`src/rtl/adder_operand_fifo_if.sv`:
```
// Operand-pair stream bundle between a producer, the operand FIFO and the adder.
// Latency: none (wires only).
// Backpressure: IN_READY throttles the producer; OUT_READY throttles the FIFO.
// Ports: FLUSH/IN_* from producer, OUT_* to consumer, LEVEL/PAIR_CNT status.
interface adder_operand_fifo_if #(
    parameter int N     = 4,
    parameter int DEPTH = 4
);
    logic                     FLUSH;
    logic                     IN_VALID;
    logic                     IN_READY;
    logic [N-1:0]             IN_A;
    logic [N-1:0]             IN_B;
    logic                     OUT_VALID;
    logic                     OUT_READY;
    logic [N-1:0]             OUT_A;
    logic [N-1:0]             OUT_B;
    logic [$clog2(DEPTH):0]   LEVEL;
    logic [15:0]              PAIR_CNT;

    // FIFO side
    modport slave (
        input  FLUSH, IN_VALID, IN_A, IN_B, OUT_READY,
        output IN_READY, OUT_VALID, OUT_A, OUT_B, LEVEL, PAIR_CNT
    );

    // Producer/consumer side
    modport master (
        output FLUSH, IN_VALID, IN_A, IN_B, OUT_READY,
        input  IN_READY, OUT_VALID, OUT_A, OUT_B, LEVEL, PAIR_CNT
    );
endinterface

```
`src/rtl/adder_operand_fifo.sv`:
```
// Operand-pair FIFO feeding the ripple adder's A/B inputs from registered outputs.
// Latency: 1 cycle from push into empty to OUT_VALID; 1 pair/cycle sustained.
// Backpressure: IN_READY = LEVEL != DEPTH (registered decode); outputs hold while stalled.
// Ports: clk, rst_n (async active-low); bus.slave carries FLUSH, IN_*, OUT_*, LEVEL, PAIR_CNT.
module adder_operand_fifo #(
    parameter int N     = 4,
    parameter int DEPTH = 4
) (
    input  logic                 clk,
    input  logic                 rst_n,
    adder_operand_fifo_if.slave  bus
);
    localparam int AW = $clog2(DEPTH);
    localparam int LW = AW + 1;

    // Storage holds every pair in flight, including the one mirrored on OUT_*.
    logic [N-1:0]  r_mem_a [DEPTH];
    logic [N-1:0]  r_mem_b [DEPTH];
    logic [AW-1:0] r_wr_ptr;
    logic [AW-1:0] r_rd_ptr;
    logic [LW-1:0] r_level;
    logic          r_out_vld;
    logic [N-1:0]  r_out_a;
    logic [N-1:0]  r_out_b;
    logic [15:0]   r_pair_cnt;

    logic          w_in_rdy;
    logic          w_push;
    logic          w_pop;
    logic [LW-1:0] w_level_nxt;
    logic [AW-1:0] w_rd_ptr_inc;
    logic          w_load;
    logic [N-1:0]  w_load_a;
    logic [N-1:0]  w_load_b;

    assign w_in_rdy     = (r_level != LW'(DEPTH));
    assign w_push       = bus.IN_VALID & w_in_rdy;
    assign w_pop        = r_out_vld & bus.OUT_READY;
    assign w_level_nxt  = r_level + LW'(w_push) - LW'(w_pop);
    assign w_rd_ptr_inc = r_rd_ptr + AW'(1);

    // Decide what the output register shows next. Bypass the input only when
    // the incoming pair becomes the oldest (empty, or last pair leaving);
    // otherwise the next-oldest pair is already in storage.
    always_comb begin
        w_load   = 1'b0;
        w_load_a = r_mem_a[w_rd_ptr_inc];
        w_load_b = r_mem_b[w_rd_ptr_inc];
        if (w_pop) begin
            if (r_level >= LW'(2)) begin
                w_load = 1'b1;
            end else if (w_push) begin
                w_load   = 1'b1;
                w_load_a = bus.IN_A;
                w_load_b = bus.IN_B;
            end
        end else if ((r_level == '0) && w_push) begin
            w_load   = 1'b1;
            w_load_a = bus.IN_A;
            w_load_b = bus.IN_B;
        end
    end

    // Storage needs no reset: LEVEL alone says which entries are meaningful.
    always_ff @(posedge clk) begin
        if (w_push && !bus.FLUSH) begin
            r_mem_a[r_wr_ptr] <= bus.IN_A;
            r_mem_b[r_wr_ptr] <= bus.IN_B;
        end
    end

    always_ff @(posedge clk or negedge rst_n) begin
        if (!rst_n) begin
            r_wr_ptr   <= '0;
            r_rd_ptr   <= '0;
            r_level    <= '0;
            r_out_vld  <= 1'b0;
            r_out_a    <= '0;
            r_out_b    <= '0;
            r_pair_cnt <= '0;
        end else if (bus.FLUSH) begin
            // Same-cycle push/pop are dropped; OUT_A/OUT_B keep stale data.
            r_wr_ptr   <= '0;
            r_rd_ptr   <= '0;
            r_level    <= '0;
            r_out_vld  <= 1'b0;
            r_pair_cnt <= '0;
        end else begin
            if (w_push) begin
                r_wr_ptr <= r_wr_ptr + AW'(1);
            end
            if (w_pop) begin
                r_rd_ptr   <= w_rd_ptr_inc;
                r_pair_cnt <= r_pair_cnt + 16'd1;
            end
            if (w_load) begin
                r_out_a <= w_load_a;
                r_out_b <= w_load_b;
            end
            r_level   <= w_level_nxt;
            r_out_vld <= (w_level_nxt != '0);
        end
    end

    assign bus.IN_READY  = w_in_rdy;
    assign bus.OUT_VALID = r_out_vld;
    assign bus.OUT_A     = r_out_a;
    assign bus.OUT_B     = r_out_b;
    assign bus.LEVEL     = r_level;
    assign bus.PAIR_CNT  = r_pair_cnt;
endmodule
```
`src/flat_wrapper.sv`:
```
// flat-port wrapper written by rule: the top's interface ports become plain ports
module adder_operand_fifo_flat 
#(
    parameter int N     = 4,
    parameter int DEPTH = 4
)
  (clk, rst_n, bus_FLUSH, bus_IN_VALID, bus_IN_A, bus_IN_B, bus_OUT_READY, bus_IN_READY, bus_OUT_VALID, bus_OUT_A, bus_OUT_B, bus_LEVEL, bus_PAIR_CNT);
  adder_operand_fifo_if #(.N(N), .DEPTH(DEPTH)) bus_i ();
  input  logic clk;
  input  logic rst_n;
  input wire logic [$bits(bus_i.FLUSH)-1:0] bus_FLUSH;
  input wire logic [$bits(bus_i.IN_VALID)-1:0] bus_IN_VALID;
  input wire logic [$bits(bus_i.IN_A)-1:0] bus_IN_A;
  input wire logic [$bits(bus_i.IN_B)-1:0] bus_IN_B;
  input wire logic [$bits(bus_i.OUT_READY)-1:0] bus_OUT_READY;
  output wire logic [$bits(bus_i.IN_READY)-1:0] bus_IN_READY;
  output wire logic [$bits(bus_i.OUT_VALID)-1:0] bus_OUT_VALID;
  output wire logic [$bits(bus_i.OUT_A)-1:0] bus_OUT_A;
  output wire logic [$bits(bus_i.OUT_B)-1:0] bus_OUT_B;
  output wire logic [$bits(bus_i.LEVEL)-1:0] bus_LEVEL;
  output wire logic [$bits(bus_i.PAIR_CNT)-1:0] bus_PAIR_CNT;
  assign bus_i.FLUSH = bus_FLUSH;
  assign bus_i.IN_VALID = bus_IN_VALID;
  assign bus_i.IN_A = bus_IN_A;
  assign bus_i.IN_B = bus_IN_B;
  assign bus_i.OUT_READY = bus_OUT_READY;
  assign bus_IN_READY = bus_i.IN_READY;
  assign bus_OUT_VALID = bus_i.OUT_VALID;
  assign bus_OUT_A = bus_i.OUT_A;
  assign bus_OUT_B = bus_i.OUT_B;
  assign bus_LEVEL = bus_i.LEVEL;
  assign bus_PAIR_CNT = bus_i.PAIR_CNT;
  adder_operand_fifo #(.N(N), .DEPTH(DEPTH)) u_core (.clk(clk), .rst_n(rst_n), .bus(bus_i));
endmodule
```
`config.mk`:
```
export PLATFORM = ihp-sg13g2
export DESIGN_NAME = adder_operand_fifo_flat
export DESIGN_NICKNAME = d
export VERILOG_FILES = /design/src/rtl/adder_operand_fifo_if.sv /design/src/rtl/adder_operand_fifo.sv /design/src/flat_wrapper.sv
export SDC_FILE = /design/constraint.sdc
export NUM_CORES = 1
export LEC_CHECK = 0
export BUFFER_PORTS_ARGS = -buffer_cell sg13g2_buf_4
export CORE_MARGIN = 35
export CORE_UTILIZATION = 45
export CTS_CLUSTER_DIAMETER = 30
export CTS_CLUSTER_SIZE = 6
export DETAILED_ROUTE_END_ITERATION = 16
export GPL_ROUTABILITY_DRIVEN = 0
export PLACE_DENSITY_LB_ADDON = 0.05
export SKIP_LAST_GASP = 1
export SLEW_MARGIN = 20
export SYNTH_ARGS = -nofsm -noshare
export SYNTH_HDL_FRONTEND = slang
export SYNTH_SLANG_ARGS = --single-unit
```
`constraint.sdc`:
```
create_clock -name clk -period 3.09 [get_ports clk]
set_clock_uncertainty 0.2 [all_clocks]
set_input_delay 0.927 -clock clk [delete_from_list [all_inputs] [get_ports clk]]
set_output_delay 0.927 -clock clk [all_outputs]
set_load 0.005 [all_outputs]
```
# Word-level counts from Yosys, hierarchy flattened

Memories as Yosys holds them, arrays and structs flattened.
Cells that the tools add are included.

Bits in registers: 32
Bits in writable memories: 32
Input port bits: 13
Output and inout port bits: 29
Word-level logic and storage cells: 49
Memories kept: 2

Add/sub/neg operators: 5
$lt $le $gt $ge: 1
Equality and inequality tests: 1
Mux-type cells: 22
Bitwise operators: 3
Reductions and logical operators: 8

Memories:

| name           | depth | bits a word | rd ports | clocked after memory_dff | write ports | line                     | source |
|---|---|---|---|---|---|---|---|
| u_core.r_mem_a | 4     | 4           | 1        | 0                        | 1           | adder_operand_fifo.sv:17 | `logic [N-1:0] r_mem_a [DEPTH];` |
| u_core.r_mem_b | 4     | 4           | 1        | 0                        | 1           | adder_operand_fifo.sv:18 | `logic [N-1:0] r_mem_b [DEPTH];` |

Operator list:

| operator              | count |
|---|---|
| $mux 16               | 2 |
| $mux 4                | 8 |
| $add 16x1->16 const B | 1 |
| $mux 2                | 4 |
| $mux 1                | 7 |
| $add 2x1->2 const B   | 2 |
| $reduce_bool 2->1     | 2 |
| $add 3x1->3           | 1 |
| $ge 3x2->1 const B    | 1 |
| $logic_not 3->1       | 1 |
| $mux 3                | 1 |
| $ne 3x3->1 const B    | 1 |
| $reduce_bool 3->1     | 1 |
| $sub 3x1->3           | 1 |
| $and 1x1->1           | 2 |
| $logic_and 1x1->1     | 2 |
| $reduce_and 2->1      | 1 |
| $logic_not 1->1       | 1 |
| $not 1->1             | 1 |

# Depth between registers and ports, before layout

Gate-level depths: netlist of run 1.

Depth in word-level cells: 6
Gate-level depth with buffers: 8

# Worst setup path before layout of run 1

No wires, ideal clock.

Path type: input port to flip-flop
Start: input port bus_OUT_READY
End: register u_core.r_pair_cnt[15] (netlist: u_core.bus.PAIR_CNT[15])
Data arrival time: 1.721 ns
Data required time: 2.768 ns
Setup slack: 1.046 ns
Stages on the path: 5
Buffers on the path: 0
Cell sequence: nand4_1 -> nor4_2 -> nand4_1 -> xor2_1 -> nor2_1

Longest elaborated chain between the ends: 2

RTL lines:

| item                               | line                     | source |
|---|---|---|
| start, declared                    | flat_wrapper.sv:15       | `input wire logic [$bits(bus_i.OUT_READY)-1:0] bus_OUT_READY;` |
| $and 1x1->1                        | adder_operand_fifo.sv:38 | `assign w_pop = r_out_vld & bus.OUT_READY;` |
| $reduce_bool 2->1 (no source line) | --                       |  |
| end signal, assigned               | adder_operand_fifo.sv:94 | `r_pair_cnt <= r_pair_cnt + 16'd1;` |
| end, declared                      | adder_operand_fifo.sv:25 | `logic [15:0] r_pair_cnt;` |

No other way between the ends.
A chain may end at the register's enable or synchronous reset.

# Final worst setup path of run 1

Start: input port bus_IN_VALID
End: memory u_core.r_mem_b[3][3]

Longest elaborated chain between the ends: 4

RTL lines:

| item                         | line                     | source |
|---|---|---|
| start, declared              | flat_wrapper.sv:12       | `input wire logic [$bits(bus_i.IN_VALID)-1:0] bus_IN_VALID;` |
| $and 1x1->1                  | adder_operand_fifo.sv:37 | `assign w_push = bus.IN_VALID & w_in_rdy;` |
| $logic_and 1x1->1            | adder_operand_fifo.sv:66 | `if (w_push && !bus.FLUSH) begin` |
| $mux 1                       | adder_operand_fifo.sv:66 |  |
| $mux 1 (implied by the code) | adder_operand_fifo.sv:68 | `r_mem_b[r_wr_ptr] <= bus.IN_B;` |
| end, declared                | adder_operand_fifo.sv:18 |  |

No other way between the ends.

==> results.ini, run 1 <==
[cts]
cts.sinks=64
cts_setup_buffers=0
cts_made_buffers=17
cts_tree=built
cts_hold_buf=0
clk_path_buf_depth=2
cts-resized-gates=0
clock_latency_ps=330
clkTransAtPathRegs_ps=30
root_buffer=buf_4
htreeDepth=4

[sta]
layout_worst_path_cycle_share_pct=64.9
tightest_slew_ps=477
max_freq_ghz=0.498
min_period_ps=2010
slew_headroom_pct=81.0
setup_ws_ps=1080
tns_ps=0
rsz0062_at_grt=false
setup_viol=0
hold_viol=0
slew_viol_final=0
drv_fanout=1
hold_slack_ps=117

[pwr]
seqPwrFrac_pct=57.7
power_density_nw_per_um2=409
p_total_mw=2.74
vdd_ir_drop_max_v=0.00372
leakage_nw=358
combPwrFrac_pct=20.0
internal-power_mw=2.23
p_sw_share_pct=18.6
p_sw_mw=0.510
clkPwrFrac_pct=22.3

[worst_hold_path]
min_from=u_core.r_mem_b[0][3]
holdPathStages=1
hold-path-endpoint=u_core.r_mem_b[0][3]
hp-class=reg2reg

[cells_and_area]
area_growth_pct=21.7
layout.nets=341
final_util_pct=57.4
layout_commonest_cell=dfrbpq_1
nFillCells=581
stdcell_count=326
diodes=0
drive_gt1_share_pct=19.0
fin_area_um2=6700
final_cell_mix=dfrbpq_1, mux2_1, buf_4

[setup_path]
rrSetupSlack_ps=1460
worstSetupStartpoint=bus_IN_VALID
cp_max_fo=8
crit_type=in2reg
crit_slowest_cell=nand3_1
critPathRequiredTime_ps=3100
crit_path_start_kind=primary input
crit_arrival_ps=2020
crit_path_end_kind=register
critical_path_buf_inv_count=2
timing.rr.end=u_core.r_mem_b[3][3]
cp_num_cells=6
rr_worst_depth=5
path_cells=buf_4 > inv_1 > a21o_1 > nor2_1 > nand3_1 > mux2_1
slowest_delay_ps=420
timing.rr.start=u_core.bus.LEVEL[0]
critical_path.top_delay_family=simple AND/OR/NAND/NOR gates

[yosys]
ys_warn_count=1
synthTopCellsByArea=dfrbpq_1, mux2_1, mux4_1
ys_seq_area_share_pct=56.9
synth.avg_cell_area_um2=23.6
synth_seq_cells=64
syn-cell-area_um2=5510
synth_top_area_share_pct=56.9
syn_inst=233
yosys.cell_types.count=29
synth_area_leader_cell=dfrbpq_1

[global_routing]
grt_pass1_wl_mm=14.6
antenna_found_initial=0
grt_max_degree=17
grt_overflow=0
grt.total_usage_pct=4.05
grt_pass1_vias=2101

[route]
postRouteAntennaNets=0
drt_wl_total_mm=9.28
wl_per_cell_um=28.5
viasPerCell=5.83
vias=1900
firstDrtPassIters=4
drtIter0Drc=55
drc=0

[run_status]
status=finished with violations
failed_checks=fanout limit

[placed_design]
place_ws_ps=724
port_buffers=41
place_inst=309
place_hpwl_mm=6.91
post_dp_cell_area_um2=6310

[floorplanning]
die_area_um2=32600
start_util_pct=47.1
io_pins=42
rows=28
nWellTaps=0
die_w_um=181
die_y_um=181
core_area_um2=11700

[flow_run]
max-cap-violations=0

metal layers:
layer / track usage (%) / wire (um) / up-vias
Metal5: 0 / 13 / -
Metal4: 0 / 66 / 2
Metal1: - / - / 1041
Metal2: 9.30 / 4700 / 843
Metal3: 7.11 / 4500 / 14
flip-flops by register name, summed over array words and instances (netlist names):
signal	cells
u_core.r_mem_a	16
u_core.r_rd_ptr	2
u_core.bus.PAIR_CNT	16
u_core.bus.OUT_A	4
u_core.bus.OUT_B	4
u_core.r_wr_ptr	2
u_core.bus.LEVEL	3
u_core.bus.OUT_VALID	1
u_core.r_mem_b	16
power by group through the flow:
stage	registers (mW)	logic [mW]	clock network (mW)
final	1.58	0.548	0.611
after global placement	1.60	0.552	0
after CTS	1.59	0.562	0.625
after global routing	1.61	0.605	0.655
after floorplan	1.56	0.405	0
after detailed placement	1.60	0.560	0
cell families (layout without fill, tap and decap cells):
| kind of cell | Yosys count | count (layout) | share of synthesized area (%) |
|---|---|---|---|
| muxes | 57 | 57 | 21.7 |
| AOI/OAI and AO/OA | 8 | 8 | 1.85 |
| and+or+nand+nor | 66 | 66 | 10.9 |
| DFF | 64 | 64 | 56.9 |
| buffers and inverters | 15 | 77 | 2.67 |
| other | 1 | 32 | 0.132 |
| xor gates and xnor gates | 22 | 22 | 5.80 |
how the worst max path moves through the flow:
stage	end	slack (ps)
6_report	u_core.r_mem_b[3][3]	1080
5_1_grt	u_core.r_mem_b[3][2]	970
4_1_cts	u_core.r_mem_b[3][3]	1060
3_5_place_dp	u_core.r_mem_b[3][3]	720
3_3_place_gp	u_core.r_mem_b[3][3]	760
2_1_floorplan	u_core.bus.PAIR_CNT[15]	1050
Yosys cell counts:
cell type  number
dfrbpq_1       64
mux2_1         49
nor2_1         28
xor2_1         12
nand2_1        11
xnor2_1        10
mux4_1          8
buf_1           7
nand3_1         6
nand4_1         5
a221oi_1        3
and2_1          3
inv_1           3
nor4_2          3
a21o_1          2
and3_1          2
buf_2           2
buf_8           2
nand3b_1        2
nor4_1          2
a21oi_1         1
a21oi_2         1
and4_1          1
buf_4           1
nand2b_1        1
nor2b_1         1
o21ai_1         1
or3_1           1
tiehi           1
final cells by class:
type	count	area, um2	area share, %
Inverter	3	16.3	0.244
Tie cell	32	232	3.46
Sequential cell	64	3140	46.8
Multi-Input combinational cell	153	2220	33.1
Timing Repair Buffer	57	711	10.6
Clock buffer	17	392	5.85
Note: power is estimated with default switching activity, not from simulation.
==> run 2, diff against run 1 <==
--- a/config.mk
+++ b/config.mk
@@ -5,6 +5,7 @@
 export SDC_FILE = /design/constraint.sdc
 export NUM_CORES = 1
 export LEC_CHECK = 0
+export ABC_AREA = 1
 export BUFFER_PORTS_ARGS = -buffer_cell sg13g2_buf_4
 export CORE_MARGIN = 35
 export CORE_UTILIZATION = 45
==> constraint.sdc (replaced) <==
create_clock -name clk -period 1.75 [get_ports clk]
set_clock_uncertainty 0.2 [all_clocks]
set_input_delay 0.525 -clock clk [delete_from_list [all_inputs] [get_ports clk]]
set_output_delay 0.525 -clock clk [all_outputs]
set_load 0.005 [all_outputs]
==> results.ini, run 2 <==
[run_status]
status=finished with violations
failed_checks=fanout limit

[worst_hold_path]
min_from=u_core.r_mem_b[3][1]
holdPathStages=2
hp-class=reg2reg

[sta]
drv_fanout=1
hold_slack_ps=89.2
slew_headroom_pct=89.9
slew_viol_final=0
tightest_slew_ps=254
setup_viol=0
rsz0062_at_grt=false
max_freq_ghz=0.613
layout_worst_path_cycle_share_pct=93.2
setup_ws_ps=119
min_period_ps=1630
hold_viol=0

[floorplanning]
die_w_um=180
die_y_um=180
rows=28
core_area_um2=11600
die_area_um2=32300
io_pins=42
nWellTaps=0
start_util_pct=46.8

[cts]
clock_latency_ps=330
clkTransAtPathRegs_ps=30
cts.sinks=64
cts_made_buffers=17
clk_path_buf_depth=2
cts_tree=built
htreeDepth=4
root_buffer=buf_4
cts-resized-gates=0
cts_hold_buf=0

[global_routing]
grt_overflow=0
grt.total_usage_pct=4.64
grt_pass1_vias=2587
antenna_found_initial=0
grt_max_degree=17
grt_pass1_wl_mm=16.6

[setup_path]
worstSetupStartpoint=u_core.bus.LEVEL[1]
rr_worst_depth=12
critPathRequiredTime_ps=1020
crit_path_end_kind=output pin
crit_arrival_ps=910
crit_path_start_kind=register
timing.rr.start=u_core.bus.PAIR_CNT[0]
crit_type=reg2out
cp_max_fo=5

[route]
postRouteAntennaNets=0
drt_wl_total_mm=10.5
wl_metal2_mm=6.08
vias=2526
firstDrtPassIters=4
wl_metal4_um=158
drtIter0Drc=124
wl_per_cell_um=22.5
highest_layer=Metal4
viasPerCell=5.42
wl_metal3_mm=4.24
drc=0

[cells_and_area]
fin_area_um2=6920
multi_input_area_um2=1930
final_cell_mix=nand2_1, dfrbpq_1, o21ai_1
diodes=0
seqCellArea_um2=3140
layout_commonest_cell=nand2_1
final_util_pct=59.8
layout.nets=481
drive_gt1_share_pct=17.0
area_growth_pct=27.8
nFillCells=650

[yosys]
synthFlopType=dfrbpq_1
synth.avg_cell_area_um2=15.7
yosys.cell_types.count=25
synth_seq_cells=64
ys_seq_area_share_pct=57.9
synth_top_area_share_pct=57.9
ys_warn_count=1
synth_area_leader_cell=dfrbpq_1
syn-cell-area_um2=5420
yosysMostFrequentCell=nand2_1
syn_inst=345
synthTopCellsByArea=dfrbpq_1, nand2_1, o21ai_1
synth_common_cells=nand2_1, dfrbpq_1, o21ai_1

[placed_design]
place_ws_ps=-171
place_hpwl_mm=8.46
post_dp_cell_area_um2=6510
port_buffers=41

[pwr]
power_density_nw_per_um2=697
leakage_nw=325
p_total_mw=4.83
vdd_ir_drop_max_v=0.0180

[flow_run]
max-cap-violations=0

## run 2: cell count changes in the layout (fill, tap and decap cells not counted), sizes merged, moves of 4 or more
cell	change
nor3	+19
mux2	-49
nand2	+64
buf	+28
nor4	-4
xnor2	-9
o21ai	+44
nand2b	+6
nand3	+12
inv	+43
mux4	-8
a22oi	+8
xor2	-11
## run 2: what timing repair did
action,CTS,global route
endpoints found under the hold margin,0,0
setup endpoints to repair,0,3
setup buffers,0,2
## run 2: critical path, cell delays in order (launching register included)
cell      delay [ps]
dfrbpq_1         220
inv_1            100
nand3b_1         140
buf_4            110
## run 2: layout make-up
type / instances / share of cell area, %
Inverter: 46 / 3.67
Timing Repair Buffer: 85 / 14.2
Sequential cell: 64 / 45.3
Clock buffer: 17 / 5.66
Multi-Input combinational cell: 222 / 27.8
Tie cell: 32 / 3.35
## run 2: layer usage
layer / vias up / global-route usage, %
Metal5: - / 0
Metal4: 0 / 0
Metal3: 34 / 6.76
Metal2: 1104 / 12.4
Metal1: 1388 / -
## run 2: final timing paths
check,end,slack (ps)
setup / recovery,bus_IN_READY,120
hold reg to reg,u_core.r_mem_b[3][1],90
max in group asynchronous,u_core.r_wr_ptr[1],830
min in group asynchronous,u_core.bus.PAIR_CNT[7],200
setup reg to reg,u_core.bus.PAIR_CNT[14],150
hold / removal,u_core.r_mem_b[3][1],90
## run 2: kinds of logic after synthesis
group,Yosys count,share of synthesized area [%]
compound gates,57,9.94
xor+xnor,2,0.536
buf+inv,58,6.43
flops,64,57.9
other cells,1,0.134
simple gates,163,25.1
## run 2: report_power, final
part           total, mW  internal [mW]  switching, mW
Clock               1.07          0.687          0.383
Sequential          2.79           2.62          0.169
Combinational      0.964          0.480          0.484
Total               4.83           3.79           1.04
## run 2: per-stage QoR
step                TNS (ps)  cells
floorplan               -175    376
global placement        -246    447
detailed placement      -781    447
CTS                        0    464
global route               0    466
finish                     0    466
==> run 3, diff against run 2 <==
--- a/config.mk
+++ b/config.mk
@@ -5,7 +5,6 @@
 export SDC_FILE = /design/constraint.sdc
 export NUM_CORES = 1
 export LEC_CHECK = 0
-export ABC_AREA = 1
 export BUFFER_PORTS_ARGS = -buffer_cell sg13g2_buf_4
 export CORE_MARGIN = 35
 export CORE_UTILIZATION = 45
==> results.ini, run 3 (synthesis results as in run 1) <==
[run_status]
status=finished with violations
failed_checks=fanout limit

[cells_and_area]
area_growth_pct=24.8
final_util_pct=58.8
layout_commonest_cell=dfrbpq_1
diodes=0
final_cell_mix=dfrbpq_1, mux2_1, buf_4
multi_input_area_um2=2220
layout.nets=354
drive_gt1_share_pct=20.9
fin_area_um2=6870
nFillCells=606
seqCellArea_um2=3140

[sta]
tightest_slew_ps=271
slew_viol_final=0
rsz0062_at_grt=false
setup_viol=0
drv_fanout=1
tns_ps=0
hold_slack_ps=118
min_period_ps=1570
slew_headroom_pct=89.2
hold_viol=0
layout_worst_path_cycle_share_pct=89.6
max_freq_ghz=0.638

[floorplanning]
die_area_um2=32600
die_w_um=181
nWellTaps=0
core_area_um2=11700
rows=28
io_pins=42
die_y_um=181
start_util_pct=47.1

[setup_path]
path_cells=buf_1 > buf_4
crit_path_start_kind=register
slowest_delay_ps=240
critPathRequiredTime_ps=1020
crit_arrival_ps=840
rrSetupSlack_ps=350
crit_type=reg2out
rr_worst_depth=5
cp_max_fo=7
crit_slowest_cell=dfrbpq_1
crit_path_end_kind=output pin

[global_routing]
grt_pass1_vias=2151
grt_overflow=0
grt_pass1_wl_mm=15.0
grt_max_degree=17
grt.total_usage_pct=4.14
antenna_found_initial=0

[route]
drc=0
wl_metal4_um=77
wl_per_cell_um=28.2
viasPerCell=5.70
drtIter0Drc=70
drt_wl_total_mm=9.54
wl_metal2_mm=5.01
wl_metal3_mm=4.45
vias=1931
postRouteAntennaNets=0
firstDrtPassIters=4

[worst_hold_path]
hp-class=reg2reg
holdPathStages=1

[cts]
clock_latency_ps=330
cts.sinks=64
clkTransAtPathRegs_ps=30
cts_setup_buffers=0
cts_made_buffers=17
cts_tree=built
root_buffer=buf_4
cts-resized-gates=0
clk_path_buf_depth=2
htreeDepth=4
cts_hold_buf=0

[flow_run]
max-cap-violations=0

[placed_design]
port_buffers=41
place_hpwl_mm=7.36
post_dp_cell_area_um2=6480

[pwr]
power_density_nw_per_um2=709
leakage_nw=348
vdd_ir_drop_max_v=0.0176

## run 3: path summary, 6_finish.rpt
check	start	to
max in group asynchronous	rst_n	u_core.bus.OUT_A[2]
setup reg to reg	u_core.bus.OUT_VALID	u_core.bus.PAIR_CNT[15]
hold / removal	u_core.r_mem_a[0][2]	u_core.r_mem_a[0][2]
min in group asynchronous	rst_n	u_core.bus.PAIR_CNT[9]
setup / recovery	u_core.bus.LEVEL[1]	bus_LEVEL[1]
hold reg to reg	u_core.r_mem_a[0][2]	u_core.r_mem_a[0][2]
## run 3: final cells by class
type,count,share of cell area (%)
multi-input cells,153,32.3
flip-flops and latches,64,45.6
inverters,3,0.238
repair buffers,70,12.8
tie cells,32,3.38
clock buffers,17,5.70
## run 3: through the flow
step	power, mW	instances	worst slack, ps
after floorplan	3.47	264	108
after global placement	3.83	322	-14.2
after detailed placement	3.84	322	-1.15
after CTS	4.93	339	171
after global routing	5.10	339	108
final	4.87	339	182
## run 3: critical path, delay by kind of cell, from the launching register on
kind / cells / cell delay (ps)
buffers and inverters: 2 / 270
DFF: 1 / 240
## run 3: per-layer routing
layer | GRT usage [%] | vias to the layer above | part of all wire (%)
Metal1 | - | 1068 | -
Metal2 | 9.68 | 846 | 53
Metal3 | 7.09 | 17 | 47
Metal4 | 0.0263 | 0 | 0.81
Metal5 | 0 | - | 0
## run 3: power breakdown
part / internal, mW / total (mW) / switching [mW]
clock: 0.687 / 1.07 / 0.384
sequential: 2.61 / 2.80 / 0.192
combinational: 0.667 / 0.996 / 0.328
